`config.mk`:
```
export PLATFORM = ihp-sg13g2
export DESIGN_NAME = round_robin_arbiter_4
export DESIGN_NICKNAME = d
export VERILOG_FILES = /design/src/rtl/round_robin_arbiter_4.sv
export SDC_FILE = /design/constraint.sdc
export NUM_CORES = 1
export LEC_CHECK = 0
export ABC_AREA = 1
export BUFFER_PORTS_ARGS = -buffer_cell sg13g2_buf_2
export CAP_MARGIN = 30
export CORE_AREA = 18 18 81 84
export DETAILED_ROUTE_END_ITERATION = 12
export DIE_AREA = 0 0 99 102
export HOLD_SLACK_MARGIN = 0.05
export PLACE_DENSITY = 0.69
export SKIP_LAST_GASP = 1
export SLEW_MARGIN = 0
export SYNTH_ARGS = -nofsm -noshare
export SYNTH_HDL_FRONTEND = slang
export SYNTH_SLANG_ARGS = --single-unit
```
`constraint.sdc`:
```
create_clock -name clk -period 1.2 [get_ports clk]
set_input_delay 0.12 -clock clk [delete_from_list [all_inputs] [get_ports clk]]
set_output_delay 0.12 -clock clk [all_outputs]
set_load 0.01 [all_outputs]
```
`src/rtl/round_robin_arbiter_4.sv`:
```
// Four-way round-robin arbiter with a registered one-hot grant and a bounded hold time.
// A holder that keeps requesting is forced off after MAX_HOLD cycles, and timeout pulses once.
module round_robin_arbiter_4 #(
  parameter int MAX_HOLD = 8
) (
  input  logic       clk,
  input  logic       rst,
  input  logic [3:0] req,
  output logic [3:0] gnt,
  output logic [1:0] gnt_id,
  output logic       none,
  output logic       timeout
);

  localparam int CW = $clog2(MAX_HOLD + 1);
  localparam logic [CW-1:0] HOLD_MAX = CW'(MAX_HOLD);

  localparam logic [0:0] S_IDLE  = 1'b0;
  localparam logic [0:0] S_GRANT = 1'b1;

  logic [0:0]    state_q,   state_d;
  logic [1:0]    ptr_q,     ptr_d;
  logic [CW-1:0] cnt_q,     cnt_d;
  logic [3:0]    gnt_q,     gnt_d;
  logic [1:0]    gnt_id_q,  gnt_id_d;
  logic          none_q,    none_d;
  logic          timeout_q, timeout_d;

  // Requests rotated so that bit 0 is the requester the pointer currently favours.
  logic [3:0] req_rot;
  logic [1:0] win_off;
  logic [1:0] win_id;

  for (genvar gi = 0; gi < 4; gi++) begin : g_rot
    assign req_rot[gi] = req[ptr_q + 2'(gi)];
  end

  always_comb begin
    win_off = 2'd0;
    for (int k = 3; k >= 0; k--) begin
      if (req_rot[k]) win_off = 2'(k);
    end
  end

  assign win_id = ptr_q + win_off;

  always_comb begin
    state_d   = state_q;
    ptr_d     = ptr_q;
    cnt_d     = cnt_q;
    gnt_d     = gnt_q;
    gnt_id_d  = gnt_id_q;
    none_d    = none_q;
    timeout_d = 1'b0;
    case (state_q)
      S_IDLE: begin
        if (req != 4'b0000) begin
          state_d  = S_GRANT;
          gnt_d    = 4'b0001 << win_id;
          gnt_id_d = win_id;
          none_d   = 1'b0;
          cnt_d    = CW'(1);
        end
      end
      S_GRANT: begin
        // A dropped request wins over an expired hold, so timeout only fires
        // when the holder is still asking for the resource.
        if (!req[gnt_id_q] || (cnt_q == HOLD_MAX)) begin
          state_d   = S_IDLE;
          gnt_d     = 4'b0000;
          gnt_id_d  = 2'd0;
          none_d    = 1'b1;
          cnt_d     = '0;
          ptr_d     = gnt_id_q + 2'd1;
          timeout_d = req[gnt_id_q];
        end else begin
          cnt_d = cnt_q + CW'(1);
        end
      end
      default: begin
        state_d  = S_IDLE;
        gnt_d    = 4'b0000;
        gnt_id_d = 2'd0;
        none_d   = 1'b1;
        cnt_d    = '0;
      end
    endcase
  end

  always_ff @(posedge clk) begin
    if (rst) begin
      state_q   <= S_IDLE;
      ptr_q     <= 2'd0;
      cnt_q     <= '0;
      gnt_q     <= 4'b0000;
      gnt_id_q  <= 2'd0;
      none_q    <= 1'b1;
      timeout_q <= 1'b0;
    end else begin
      state_q   <= state_d;
      ptr_q     <= ptr_d;
      cnt_q     <= cnt_d;
      gnt_q     <= gnt_d;
      gnt_id_q  <= gnt_id_d;
      none_q    <= none_d;
      timeout_q <= timeout_d;
    end
  end

  assign gnt     = gnt_q;
  assign gnt_id  = gnt_id_q;
  assign none    = none_q;
  assign timeout = timeout_q;

endmodule

```
==> tab_implementation.tex, run 1 <==
\begin{tabular}{lr}
\hline
Metric & Value \\
\hline
\multicolumn{2}{l}{\textbf{Route}} \\
\quad Via Count & 1032 \\
\quad 1st-pass router iterations & 6 \\
\quad Routed length on Metal2 & 1900 um \\
\quad Detailed router's first-iteration violation count & between 90 and 100 \\
\quad Sum of Metal4 wire segment lengths after detailed routing & 122 um \\
\quad Number of routed nets with antenna violations & 0 \\
\quad Vias per inst & 5.19 \\
\quad Post-DR wirelength/cell & around 17 um \\
\quad Final WL & between 3000 and 4000 um \\
\quad Total length of routed Metal3 wires & 1340 um \\
\quad Number of design rule violations left after detail routing & 0 \\
\multicolumn{2}{l}{\textbf{Logic synthesis}} \\
\quad Simple-gate portion of the synthesized area & 0.391 \\
\quad Mux share of post-synthesis cell area & 0 \\
\quad Flip-flop and latch count after synthesis & 15 \\
\quad Dominant cell by count in the synthesized netlist & sg13g2\_nand2\_1 \\
\quad Mean cell area of the mapped netlist & $\sim$13 um2 \\
\quad Post-Synthesis Cell Area & 0.00190 mm2 \\
\quad Synth top area cells & sg13g2\_dfrbpq\_1, sg13g2\_nand2\_1, sg13g2\_a21oi\_1 \\
\quad Number of distinct library cells after synthesis & 25 \\
\quad Synthesis Warnings & 1 \\
\quad Post-synthesis share of cell area spent on xor and xnor gates & 0.0229 \\
\quad Post-synthesis sequential area ratio & 0.386 \\
\quad Largest family of logic cells by synthesized area & simple AND/OR/NAND/NOR gates \\
\quad Post-synthesis cell count & 151 \\
\quad Main synth FF type & sg13g2\_dfrbpq\_1 \\
\quad Synthesized-area fraction occupied by ao, oa, aoi and oai cells & 0.104 \\
\quad Yosys top cell by area & sg13g2\_dfrbpq\_1 \\
\quad Area fraction of the dominant cell type after synthesis & 0.386 \\
\quad Synth cell count leaders & sg13g2\_nand2\_1, sg13g2\_inv\_1, sg13g2\_dfrbpq\_1 \\
\multicolumn{2}{l}{\textbf{Placement}} \\
\quad Placer's final routability congestion estimate & 0.477 \\
\quad Placed cell count & $\sim$190 \\
\quad Post-detail-place hpwl & 2620 um \\
\quad Setup slack at placement & -0.0874 ns \\
\quad Number of I/O port buffers & 13 \\
\quad Standard cell area after detailed placement & approximately 0.0022 mm2 \\
\multicolumn{2}{l}{\textbf{Worst setup path}} \\
\quad Start-to-end type of the worst setup path & flop to flop \\
\quad CP Data Required Time & 1.26 ns \\
\quad Startpoint Class & flop \\
\quad Arrival @ worst endpoint & roughly 1.4 ns \\
\quad Nature of the critical path endpoint & flop \\
\quad Worst r2r path cells & 11 \\
\quad Crit path max fanout & 8 \\
\multicolumn{2}{l}{\textbf{Final layout}} \\
\quad Post-layout nets & 206 \\
\quad Post-route design area & 0.00231 mm2 \\
\quad N\_diodes & 0 \\
\quad Fraction of layout instances using a drive strength above 1 & 0.241 \\
\quad Filler-free cell count of the finished design & 199 \\
\quad Growth of design area from synthesis to finish & 21.4\% \\
\multicolumn{2}{l}{\textbf{Floorplanning}} \\
\quad Starting Density & 0.474 \\
\quad Number of primary I/O pins & 14 \\
\quad Die extent in y & 102 um \\
\quad Placement Rows & 17 \\
\quad Number of well-tap cells placed & 0 \\
\quad Die footprint & 0.0101 mm2 \\
\quad Chip Width & 99 um \\
\quad Total core area & approximately 0.0040 mm2 \\
\multicolumn{2}{l}{\textbf{Power and ir drop}} \\
\quad Switch Pwr & approximately 570 uW \\
\quad Fraction of power spent switching nets & 0.333 \\
\quad Leakage & 116 nW \\
\quad Design internal power & 1.15 mW \\
\quad Seq pwr share & 0.492 \\
\quad Proportion of power drawn by combinational gates & 0.395 \\
\quad Part of the total power dissipated in the clock network & 0.113 \\
\quad Total power per unit cell area & around 740 mW/mm2 \\
\quad Post-layout power & 1.72 mW \\
\quad Max rail drop VDD & $\sim$4100 uV \\
\multicolumn{2}{l}{\textbf{Timing}} \\
\quad Setup-violating endpoint count in the final report & 6 \\
\quad Number of max-slew violations in the final report & 0 \\
\quad RSZ-0062 raised after global routing & yes \\
\quad Pins over their fanout limit & 0 \\
\quad Clock period minus final worst setup slack & between 1 and 1.5 ns \\
\quad Largest clock skew in the final design & 0.00902 ns \\
\quad Setup slack of the critical path after layout & -0.103 ns \\
\quad Max transition margin & 0.917 \\
\quad Fmax & approximately 770 MHz \\
\quad Share of the clock period used by the worst path after layout & 1.09 \\
\quad Smallest hold slack & $\sim$0.087 ns \\
\quad Transition time at the pin with the least slew margin & 0.207 ns \\
\quad Number of hold violations in the final report & 0 \\
\multicolumn{2}{l}{\textbf{Clock tree}} \\
\quad Deepest clock path buffer count & 2 \\
\quad Clock Sink Count & 15 \\
\quad Clock latency of the later-clocked register in the worst-skew pair & roughly 0.18 ns \\
\quad Clock tree from TritonCTS & done \\
\quad CTS H-tree lvls & 2 \\
\quad Clock Root Buffer & sg13g2\_buf\_2 \\
\quad TritonCTS buffer count & 5 \\
\quad Reg clk slew, reported paths & roughly 0.050 ns \\
\quad Hold-fix buffer count after cts & 0 \\
\multicolumn{2}{l}{\textbf{Global routing}} \\
\quad First-pass GRT wire length & 5640 um \\
\quad Total routing usage reported by global routing & 0.0506 \\
\quad Total congestion overflow after global routing & 0 \\
\quad Number of antenna violations at the first check in global routing & 0 \\
\quad Via count of the first global-routing pass & 969 \\
\quad Largest net degree at the start of global routing & 9 \\
\multicolumn{2}{l}{\textbf{Outcome}} \\
\quad Outcome & finished with violations \\
\quad Failing checks & negative setup slack \\
\multicolumn{2}{l}{\textbf{Run}} \\
\quad Max Cap Violations & 0 \\
\multicolumn{2}{l}{\textbf{Min path}} \\
\quad Instance count along the most critical hold path & 2 \\
\quad Worst min-delay path class & primary input to flop \\
\hline
\end{tabular}
critical path, cell delays in order (launching register included):
cell and delay (ns):
sg13g2_dfrbpq_1 0.20, sg13g2_buf_8 0.09, sg13g2_xor2_1 0.18, sg13g2_nand2_1 0.11, sg13g2_nand2_2 0.05, sg13g2_nand2_2 0.05, sg13g2_nand2_2 0.04, sg13g2_nand3_1 0.14
sg13g2_buf_1 0.11, sg13g2_a21oi_2 0.09, sg13g2_nand2_2 0.07, sg13g2_a21oi_2 0.06
layout make-up:
type,instances,area [um2]
clock inverters,1,5.44
inverters,18,114
repair buffers,31,269
multi-input cells,114,1030
flip-flops and latches,15,737
tie cells,15,109
fillers,227,1700
clock buffers,5,45.4
timing repair:
item                       in CTS  in global routing
setup endpoints to repair       6                  9
resized for setup               5                 11
pin swaps                       3                 10
setup buffers                   2                  5
path summary, 6_finish.rpt:
check | to | start | slack, ns
worst max-delay path | gnt[0]$_SDFFE_PP0P_ | ptr_q[0]$_SDFFE_PP0P_ | -0.10
worst min-delay path | gnt[2]$_SDFFE_PP0P_ | rst | 0.09
worst max register to register | gnt[0]$_SDFFE_PP0P_ | ptr_q[0]$_SDFFE_PP0P_ | -0.10
worst min register to register | cnt_q[2]$_SDFFE_PP0P_ | cnt_q[2]$_SDFFE_PP0P_ | 0.29
cells in the final DEF (no fill, tap or decap), types with 3 or more instances in the layout:
cell              n
sg13g2_nand2_1   47
sg13g2_buf_2     20
sg13g2_nand2_2   17
sg13g2_inv_1     16
sg13g2_tiehi     15
sg13g2_buf_1     15
sg13g2_dfrbpq_1  14
sg13g2_a21oi_1   10
sg13g2_nand3_1    9
sg13g2_nor2_1     7
sg13g2_o21ai_1    7
sg13g2_nor3_1     3
sg13g2_a21oi_2    3
flip-flops by register name, indices dropped and copies added, names as in the netlist:
register	flops
ptr_q	2
timeout	1
gnt_id	2
state_q	1
cnt_q	4
none	1
gnt	4
cell families after synthesis:
logic type	count (synthesis)
simple gates	91
buf+inv	21
flops	15
xor+xnor	3
compound gates	20
other cells	1
stage by stage:
step	util	TNS, ns
3_3_place_gp	0.539	0
4_1_cts	0.562	-0.0273
5_1_grt	0.576	-0.838
6_report	0.576	-0.321
3_5_place_dp	0.539	-0.403
2_1_floorplan	-	0
power by group through the flow:
stage,clock [mW],combinational (mW),sequential [mW]
after global routing,0.226,0.775,0.853
after floorplan,0,0.432,0.859
final,0.194,0.679,0.845
after detailed placement,0,0.611,0.853
after CTS,0.201,0.639,0.846
after global placement,0,0.596,0.851
layer usage:
layer	track usage	part of all wire
Metal3	0.0762	0.40
Metal5	0	0
Metal2	0.130	0.57
Metal4	0.00141	0.036
No activity file was read; power rests on OpenSTA's default activity.
==> inputs of run 2 (changes only) <==
ABC_AREA = not set   (was 1)
PLACE_DENSITY = not set   (was 0.69)
==> run 2 against run 1 <==
Cell count fell by 31%; via count fell by 27%; clock skew fell by 0.00076 ns; highest routed layer is now Metal5; largest power group unchanged; the run now ends clean; core utilization fell by 11 points; combinational power fell by 81%.
==> tab_implementation.tex, run 2 <==
\begin{tabular}{lr}
\hline
Metric & Value \\
\hline
\multicolumn{2}{l}{\textbf{Outcome}} \\
\quad Outcome & completed \\
\multicolumn{2}{l}{\textbf{Final layout}} \\
\quad Post-route design area & about 0.0019 mm2 \\
\quad Growth of design area from synthesis to finish & 15.6\% \\
\quad Area occupied by registers & 735 um2 \\
\quad Fill cells & 264 \\
\quad Post-Route Utilization & 0.467 \\
\quad Most frequent cells in the layout & sg13g2\_buf\_2, sg13g2\_o21ai\_1, sg13g2\_dfrbpq\_1, sg13g2\_tiehi \\
\quad N\_diodes & 0 \\
\quad Filler-free cell count of the finished design & around 140 \\
\quad Fraction of layout instances using a drive strength above 1 & 0.174 \\
\quad Post-layout nets & 145 \\
\quad Area occupied by multi-input gates & 764 um2 \\
\quad Most common cell after layout, fill and taps aside & sg13g2\_buf\_2 \\
\multicolumn{2}{l}{\textbf{Global routing}} \\
\quad Largest net degree at the start of global routing & 9 \\
\quad Via count of the first global-routing pass & 795 \\
\quad Total routing usage reported by global routing & 0.0423 \\
\quad Number of antenna violations at the first check in global routing & 0 \\
\quad First-pass GRT wire length & approximately 4500 um \\
\quad Total congestion overflow after global routing & 0 \\
\multicolumn{2}{l}{\textbf{Logic synthesis}} \\
\quad Yosys top cell by area & sg13g2\_dfrbpq\_1 \\
\quad Flip-flop and latch count after synthesis & 15 \\
\quad Dominant cell by count in the synthesized netlist & sg13g2\_o21ai\_1 \\
\quad Synth top area cells & sg13g2\_dfrbpq\_1, sg13g2\_o21ai\_1, sg13g2\_nand3\_1 \\
\quad Post-Synthesis Cell Area & 0.00162 mm2 \\
\quad Post-synthesis cell count & around 100 \\
\quad Area fraction of the dominant cell type after synthesis & 0.454 \\
\quad Mean cell area of the mapped netlist & 16.0 um2 \\
\quad Main synth FF type & sg13g2\_dfrbpq\_1 \\
\quad Number of distinct library cells after synthesis & 26 \\
\quad Synth cell count leaders & sg13g2\_o21ai\_1, sg13g2\_dfrbpq\_1, sg13g2\_nor2\_1 \\
\quad Post-synthesis sequential area ratio & 0.454 \\
\quad Synthesis Warnings & 1 \\
\multicolumn{2}{l}{\textbf{Route}} \\
\quad Sum of Metal4 wire segment lengths after detailed routing & 52 um \\
\quad Via Count & 758 \\
\quad Number of design rule violations left after detail routing & 0 \\
\quad Post-DR wirelength/cell & roughly 19 um \\
\quad Total length of routed Metal3 wires & 1150 um \\
\quad Routed length on Metal2 & 1400 um \\
\quad Final WL & between 2000 and 3000 um \\
\quad Number of routed nets with antenna violations & 0 \\
\quad 1st-pass router iterations & 4 \\
\quad Vias per inst & around 5.5 \\
\quad Detailed router's first-iteration violation count & 61 \\
\multicolumn{2}{l}{\textbf{Timing}} \\
\quad Transition time at the pin with the least slew margin & 0.251 ns \\
\quad Setup-violating endpoint count in the final report & 0 \\
\quad Number of max-slew violations in the final report & 0 \\
\quad Max transition margin & 0.900 \\
\quad Smallest hold slack & 0.0997 ns \\
\quad Fmax & between 900 and 1000 MHz \\
\quad Share of the clock period used by the worst path after layout & 0.920 \\
\quad Largest clock skew in the final design & around 0.0083 ns \\
\quad Clock period minus final worst setup slack & 1.10 ns \\
\quad Total Neg Setup Slack & 0 ns \\
\quad Setup slack of the critical path after layout & 0.0958 ns \\
\quad RSZ-0062 raised after global routing & no \\
\quad Number of hold violations in the final report & 0 \\
\quad Pins over their fanout limit & 0 \\
\multicolumn{2}{l}{\textbf{Clock tree}} \\
\quad Reg clk slew, reported paths & approximately 0.05 ns \\
\quad Clock latency of the later-clocked register in the worst-skew pair & 0.18 ns \\
\quad Deepest clock path buffer count & 2 \\
\quad Buffer count from post-CTS setup fixing & 0 \\
\quad Hold-fix buffer count after cts & 0 \\
\quad Quantity of gates resized following cts & 0 \\
\quad Clock Sink Count & 15 \\
\quad CTS H-tree lvls & 2 \\
\quad Clock tree from TritonCTS & done \\
\quad Clock Root Buffer & sg13g2\_buf\_2 \\
\quad TritonCTS buffer count & 5 \\
\multicolumn{2}{l}{\textbf{Placement}} \\
\quad Placer's final routability congestion estimate & about 0.51 \\
\quad Number of I/O port buffers & 13 \\
\quad Setup slack at placement & 0.0584 ns \\
\quad Placed cell count & 130 \\
\quad Post-detail-place hpwl & 2100 um \\
\quad Standard cell area after detailed placement & approximately 0.0018 mm2 \\
\multicolumn{2}{l}{\textbf{Floorplanning}} \\
\quad Chip Width & 99 um \\
\quad Starting Density & 0.404 \\
\quad Die extent in y & roughly 100 um \\
\quad Placement Rows & 17 \\
\quad Total core area & approximately 0.004 mm2 \\
\quad Die footprint & 0.0101 mm2 \\
\quad Number of well-tap cells placed & 0 \\
\quad Number of primary I/O pins & 14 \\
\multicolumn{2}{l}{\textbf{Power and ir drop}} \\
\quad Total power per unit cell area & 563 mW/mm2 \\
\quad Fraction of power spent switching nets & 0.191 \\
\quad Leakage & 136 nW \\
\quad Seq pwr share & 0.692 \\
\quad Design internal power & 852 uW \\
\quad Switch Pwr & 202 uW \\
\quad Proportion of power drawn by combinational gates & 0.122 \\
\quad Part of the total power dissipated in the clock network & 0.187 \\
\quad Max rail drop VDD & about 4000 uV \\
\quad Post-layout power & 1.05 mW \\
\multicolumn{2}{l}{\textbf{Run}} \\
\quad Max Cap Violations & 0 \\
\multicolumn{2}{l}{\textbf{Worst setup path}} \\
\quad Crit path max fanout & 4 \\
\quad Nature of the critical path endpoint & flop \\
\quad Startpoint Class & flop \\
\quad Arrival @ worst endpoint & 1.16 ns \\
\quad CP Data Required Time & about 1.3 ns \\
\quad Start-to-end type of the worst setup path & flop to flop \\
\multicolumn{2}{l}{\textbf{Min path}} \\
\quad Worst min-delay path class & primary input to flop \\
\hline
\end{tabular}
run 2: cell types whose count changed after synthesis, moves of 3 or more:
cell	before	now
sg13g2_buf_8	0	3
sg13g2_inv_1	16	8
sg13g2_nand2_1	59	4
sg13g2_nor2b_1	2	5
sg13g2_a21oi_2	3	0
sg13g2_nand2_2	5	2
sg13g2_a21oi_1	10	4
sg13g2_nand2b_1	0	5
sg13g2_o21ai_1	7	18
run 2: final cells by class:
cell class | instances | share of cell area
Clock buffer | 5 | 0.0242
Clock inverter | 1 | 0.00291
Inverter | 8 | 0.0233
Multi-Input combinational cell | 74 | 0.408
Sequential cell | 15 | 0.392
Tie cell | 15 | 0.0581
Timing Repair Buffer | 20 | 0.0911
run 2: layer usage:
layer	global-route usage	share of wire
Metal5	0	0.0080
Metal4	0	0.020
Metal3	0.0658	0.44
Metal2	0.108	0.53
run 2: cell families after synthesis:
kind of cell,count (synthesis),share of synthesized area
and+or+nand+nor,44,0.264
AOI/OAI and AO/OA,25,0.146
DFF,15,0.454
buffers and inverters,11,0.0706
xor gates and xnor gates,3,0.0269
muxes,2,0.0347
other,1,0.00448
run 2: worst max-delay path, stage by stage (launching register included):
cell and delay [ns]:
sg13g2_dfrbpq_1 0.22, sg13g2_mux4_1 0.26, sg13g2_nand2_2 0.08, sg13g2_o21ai_1 0.15
sg13g2_buf_2 0.12, sg13g2_nand3_1 0.09, sg13g2_o21ai_1 0.05
run 2: power by group through the flow:
stage	Sequential (mW)	Combinational, mW	Clock (mW)
after floorplan	0.736	0.0930	0
after global routing	0.731	0.145	0.228
after CTS	0.729	0.126	0.204
final	0.729	0.128	0.197
after detailed placement	0.738	0.125	0
after global placement	0.737	0.122	0
run 2: worst paths after layout:
check / endpoint / cells past startpoint / start / slack [ns]
setup / recovery: gnt[1]$_SDFFE_PP0P_ / 6 / gnt_id[0]$_SDFFE_PP0P_ / 0.1
hold / removal: ptr_q[1]$_SDFFE_PP0P_ / 2 / rst / 0.1
setup reg to reg: gnt[1]$_SDFFE_PP0P_ / 6 / gnt_id[0]$_SDFFE_PP0P_ / 0.1
hold reg to reg: gnt[0]$_SDFFE_PP0P_ / 2 / gnt[0]$_SDFFE_PP0P_ / 0.30
==> inputs of run 3 (changes only) <==
CORE_AREA = not set   (was 18 18 81 84)
CORE_ASPECT_RATIO = 1.1   (was not set)
CORE_UTILIZATION = 26   (was not set)
DIE_AREA = not set   (was 0 0 99 102)
==> run 3 against run 2 <==
Sequential share of layout area shrank 0.60 points; critical endpoint unchanged; clock power increased by 40%; clock skew fell by 0.0054 ns; critical path depth did not move; combinational power up 4%; non-clock buffer count unchanged; first-iteration DRC count stayed put; sequential cell count is the same; global-route usage shrank 0.80 points; hold slack improved by 0.0035 ns.
==> tab_implementation.tex, run 3 (synthesized netlist as in run 2, its figures left out) <==
\begin{tabular}{lr}
\hline
Metric & Value \\
\hline
\multicolumn{2}{l}{\textbf{Placement}} \\
\quad Number of I/O port buffers & 13 \\
\quad Post-detail-place hpwl & 2400 um \\
\quad Placer's final routability congestion estimate & $\sim$0.47 \\
\quad Placed cell count & 130 \\
\multicolumn{2}{l}{\textbf{Timing}} \\
\quad Setup-violating endpoint count in the final report & 0 \\
\quad Total Neg Setup Slack & 0 ns \\
\quad Largest clock skew in the final design & 0.00287 ns \\
\quad Number of hold violations in the final report & 0 \\
\quad Transition time at the pin with the least slew margin & 0.281 ns \\
\quad Fmax & 904 MHz \\
\quad Number of max-slew violations in the final report & 0 \\
\quad Clock period minus final worst setup slack & 1.11 ns \\
\quad Share of the clock period used by the worst path after layout & 0.921 \\
\quad Pins over their fanout limit & 0 \\
\quad Max transition margin & 0.888 \\
\multicolumn{2}{l}{\textbf{Clock tree}} \\
\quad Deepest clock path buffer count & 2 \\
\quad Clock Sink Count & 15 \\
\quad Clock latency of the later-clocked register in the worst-skew pair & 0.18 ns \\
\quad Quantity of gates resized following cts & 0 \\
\quad Hold-fix buffer count after cts & 0 \\
\quad Clock tree from TritonCTS & done \\
\quad Reg clk slew, reported paths & around 0.040 ns \\
\quad Clock Root Buffer & sg13g2\_buf\_4 \\
\quad TritonCTS buffer count & 5 \\
\quad Buffer count from post-CTS setup fixing & 0 \\
\quad CTS H-tree lvls & 2 \\
\multicolumn{2}{l}{\textbf{Worst setup path}} \\
\quad Cell Chain, Critical Path & mux4\_1, nand2\_2, o21ai\_1, buf\_2, nand3\_1, o21ai\_1 \\
\quad Reg-to-reg critical path startpoint & gnt\_id[0]\$\_SDFFE\_PP0P\_ \\
\quad Slowest Stage Delay on Critical Path & 0.25 ns \\
\quad Capture point of the critical path & gnt[1]\$\_SDFFE\_PP0P\_ \\
\quad CP Data Required Time & about 1.3 ns \\
\quad Critical path buffer and inverter count & 1 \\
\quad Arrival @ worst endpoint & 1.16 ns \\
\quad Crit path max fanout & 4 \\
\quad R2R Path End & gnt[1]\$\_SDFFE\_PP0P\_ \\
\quad Reg-to-reg slack, setup & 0.09 ns \\
\quad Start-to-end type of the worst setup path & flop to flop \\
\quad Cell at the slowest stage of the critical path & sg13g2\_mux4\_1 \\
\quad Cell repeated most along the worst path & sg13g2\_o21ai\_1 \\
\quad Startpoint Class & flop \\
\quad Dominant delay contributor by cell family on the critical path & multiplexers \\
\quad Worst r2r path cells & 6 \\
\quad Nature of the critical path endpoint & flop \\
\quad Number of cells on the critical path & 6 \\
\quad Worst setup path start & gnt\_id[0]\$\_SDFFE\_PP0P\_ \\
\multicolumn{2}{l}{\textbf{Floorplanning}} \\
\quad Chip Width & 110 um \\
\quad Die extent in y & around 120 um \\
\quad Total core area & 0.00594 mm2 \\
\quad Placement Rows & 21 \\
\quad Number of primary I/O pins & 14 \\
\quad Die footprint & 0.0130 mm2 \\
\quad Number of well-tap cells placed & 0 \\
\quad Starting Density & 0.273 \\
\multicolumn{2}{l}{\textbf{Power and ir drop}} \\
\quad Design internal power & around 920 uW \\
\quad Fraction of power spent switching nets & 0.189 \\
\quad Switch Pwr & 216 uW \\
\quad Leakage & $\sim$260 nW \\
\quad Part of the total power dissipated in the clock network & 0.242 \\
\quad Proportion of power drawn by combinational gates & 0.116 \\
\quad Seq pwr share & 0.642 \\
\quad Max rail drop VDD & 2090 uV \\
\quad Total power per unit cell area & 600 mW/mm2 \\
\multicolumn{2}{l}{\textbf{Route}} \\
\quad Detailed router's first-iteration violation count & between 60 and 70 \\
\quad Vias per inst & 5.51 \\
\quad Final WL & 2970 um \\
\quad Post-DR wirelength/cell & 21.5 um \\
\quad 1st-pass router iterations & 3 \\
\quad Via Count & about 760 \\
\quad Number of design rule violations left after detail routing & 0 \\
\quad Number of routed nets with antenna violations & 0 \\
\multicolumn{2}{l}{\textbf{Global routing}} \\
\quad Total routing usage reported by global routing & 0.0343 \\
\quad Largest net degree at the start of global routing & 9 \\
\quad Via count of the first global-routing pass & slightly below 800 \\
\quad Total congestion overflow after global routing & 0 \\
\quad Number of antenna violations at the first check in global routing & 0 \\
\quad First-pass GRT wire length & 4770 um \\
\multicolumn{2}{l}{\textbf{Final layout}} \\
\quad Growth of design area from synthesis to finish & 17.4\% \\
\quad Most common cell after layout, fill and taps aside & sg13g2\_o21ai\_1 \\
\quad Fraction of layout instances using a drive strength above 1 & 0.181 \\
\quad N\_diodes & 0 \\
\quad Filler-free cell count of the finished design & about 140 \\
\quad Post-Route Utilization & 0.320 \\
\quad Post-layout nets & 145 \\
\quad Most frequent cells in the layout & sg13g2\_o21ai\_1, sg13g2\_dfrbpq\_1, sg13g2\_tiehi, sg13g2\_buf\_2 \\
\multicolumn{2}{l}{\textbf{Run}} \\
\quad Max Cap Violations & 0 \\
\multicolumn{2}{l}{\textbf{Outcome}} \\
\quad Outcome & completed \\
\multicolumn{2}{l}{\textbf{Min path}} \\
\quad Worst min-delay path class & primary input to flop \\
\hline
\end{tabular}
## run 3: cell types whose count changed in the layout (fill, tap and decap cells not counted)
cell and delta:
sg13g2_buf_4 +5, sg13g2_buf_2 -4, sg13g2_buf_1 -1
## run 3: metal layers
metal / GRT usage / up-vias / wire length, um
Metal5: 0 / - / 0
Metal4: 0.00111 / 0 / 60
Metal3: 0.0513 / 8 / 1270
Metal2: 0.0902 / 330 / 1630
Metal1: - / 423 / -
## run 3: stage by stage
| step | total power, mW | area, um2 | hold slack [ns] | setup WS (ns) |
|---|---|---|---|---|
| CTS | 1.14 | 1880 | 0.102 | 0.0629 |
| global placement | 0.861 | 1810 | 0.291 | 0.137 |
| global route | 1.19 | 1900 | 0.108 | -0.00104 |
| floorplan | 0.829 | 1720 | 0.176 | 0.151 |
| finish | 1.14 | 1900 | 0.103 | 0.0943 |
| detailed placement | 0.867 | 1810 | 0.287 | 0.0827 |
## run 3: how the worst min path moves through the flow
stage | from | end | slack, ns | depth (start not counted)
3_5_place_dp | gnt[3]$_SDFFE_PP0P_ | gnt[3]$_SDFFE_PP0P_ | 0.29 | 2
4_1_cts | rst | cnt_q[1]$_SDFFE_PP0P_ | 0.10 | 2
5_1_grt | rst | ptr_q[1]$_SDFFE_PP0P_ | 0.11 | 2
2_1_floorplan | rst | cnt_q[0]$_SDFFE_PP0P_ | 0.18 | 1
6_report | rst | ptr_q[1]$_SDFFE_PP0P_ | 0.10 | 2
3_3_place_gp | rst | cnt_q[0]$_SDFFE_PP0P_ | 0.29 | 2
## run 3: power by group through the flow
| stage | clock (mW) | sequential [mW] | combinational (mW) |
|---|---|---|---|
| after floorplan | 0 | 0.736 | 0.0930 |
| after global placement | 0 | 0.738 | 0.123 |
| after detailed placement | 0 | 0.739 | 0.128 |
| after CTS | 0.281 | 0.733 | 0.129 |
| after global routing | 0.304 | 0.736 | 0.149 |
| final | 0.276 | 0.732 | 0.133 |
## run 3: cell type report
cell class,instances,area [um2]
Sequential cell,15,735
Clock buffer,5,72.6
Multi-Input combinational cell,74,764
Fill cell,404,4040
Tie cell,15,109
Clock inverter,1,5.44
Inverter,8,43.5
Timing Repair Buffer,20,172
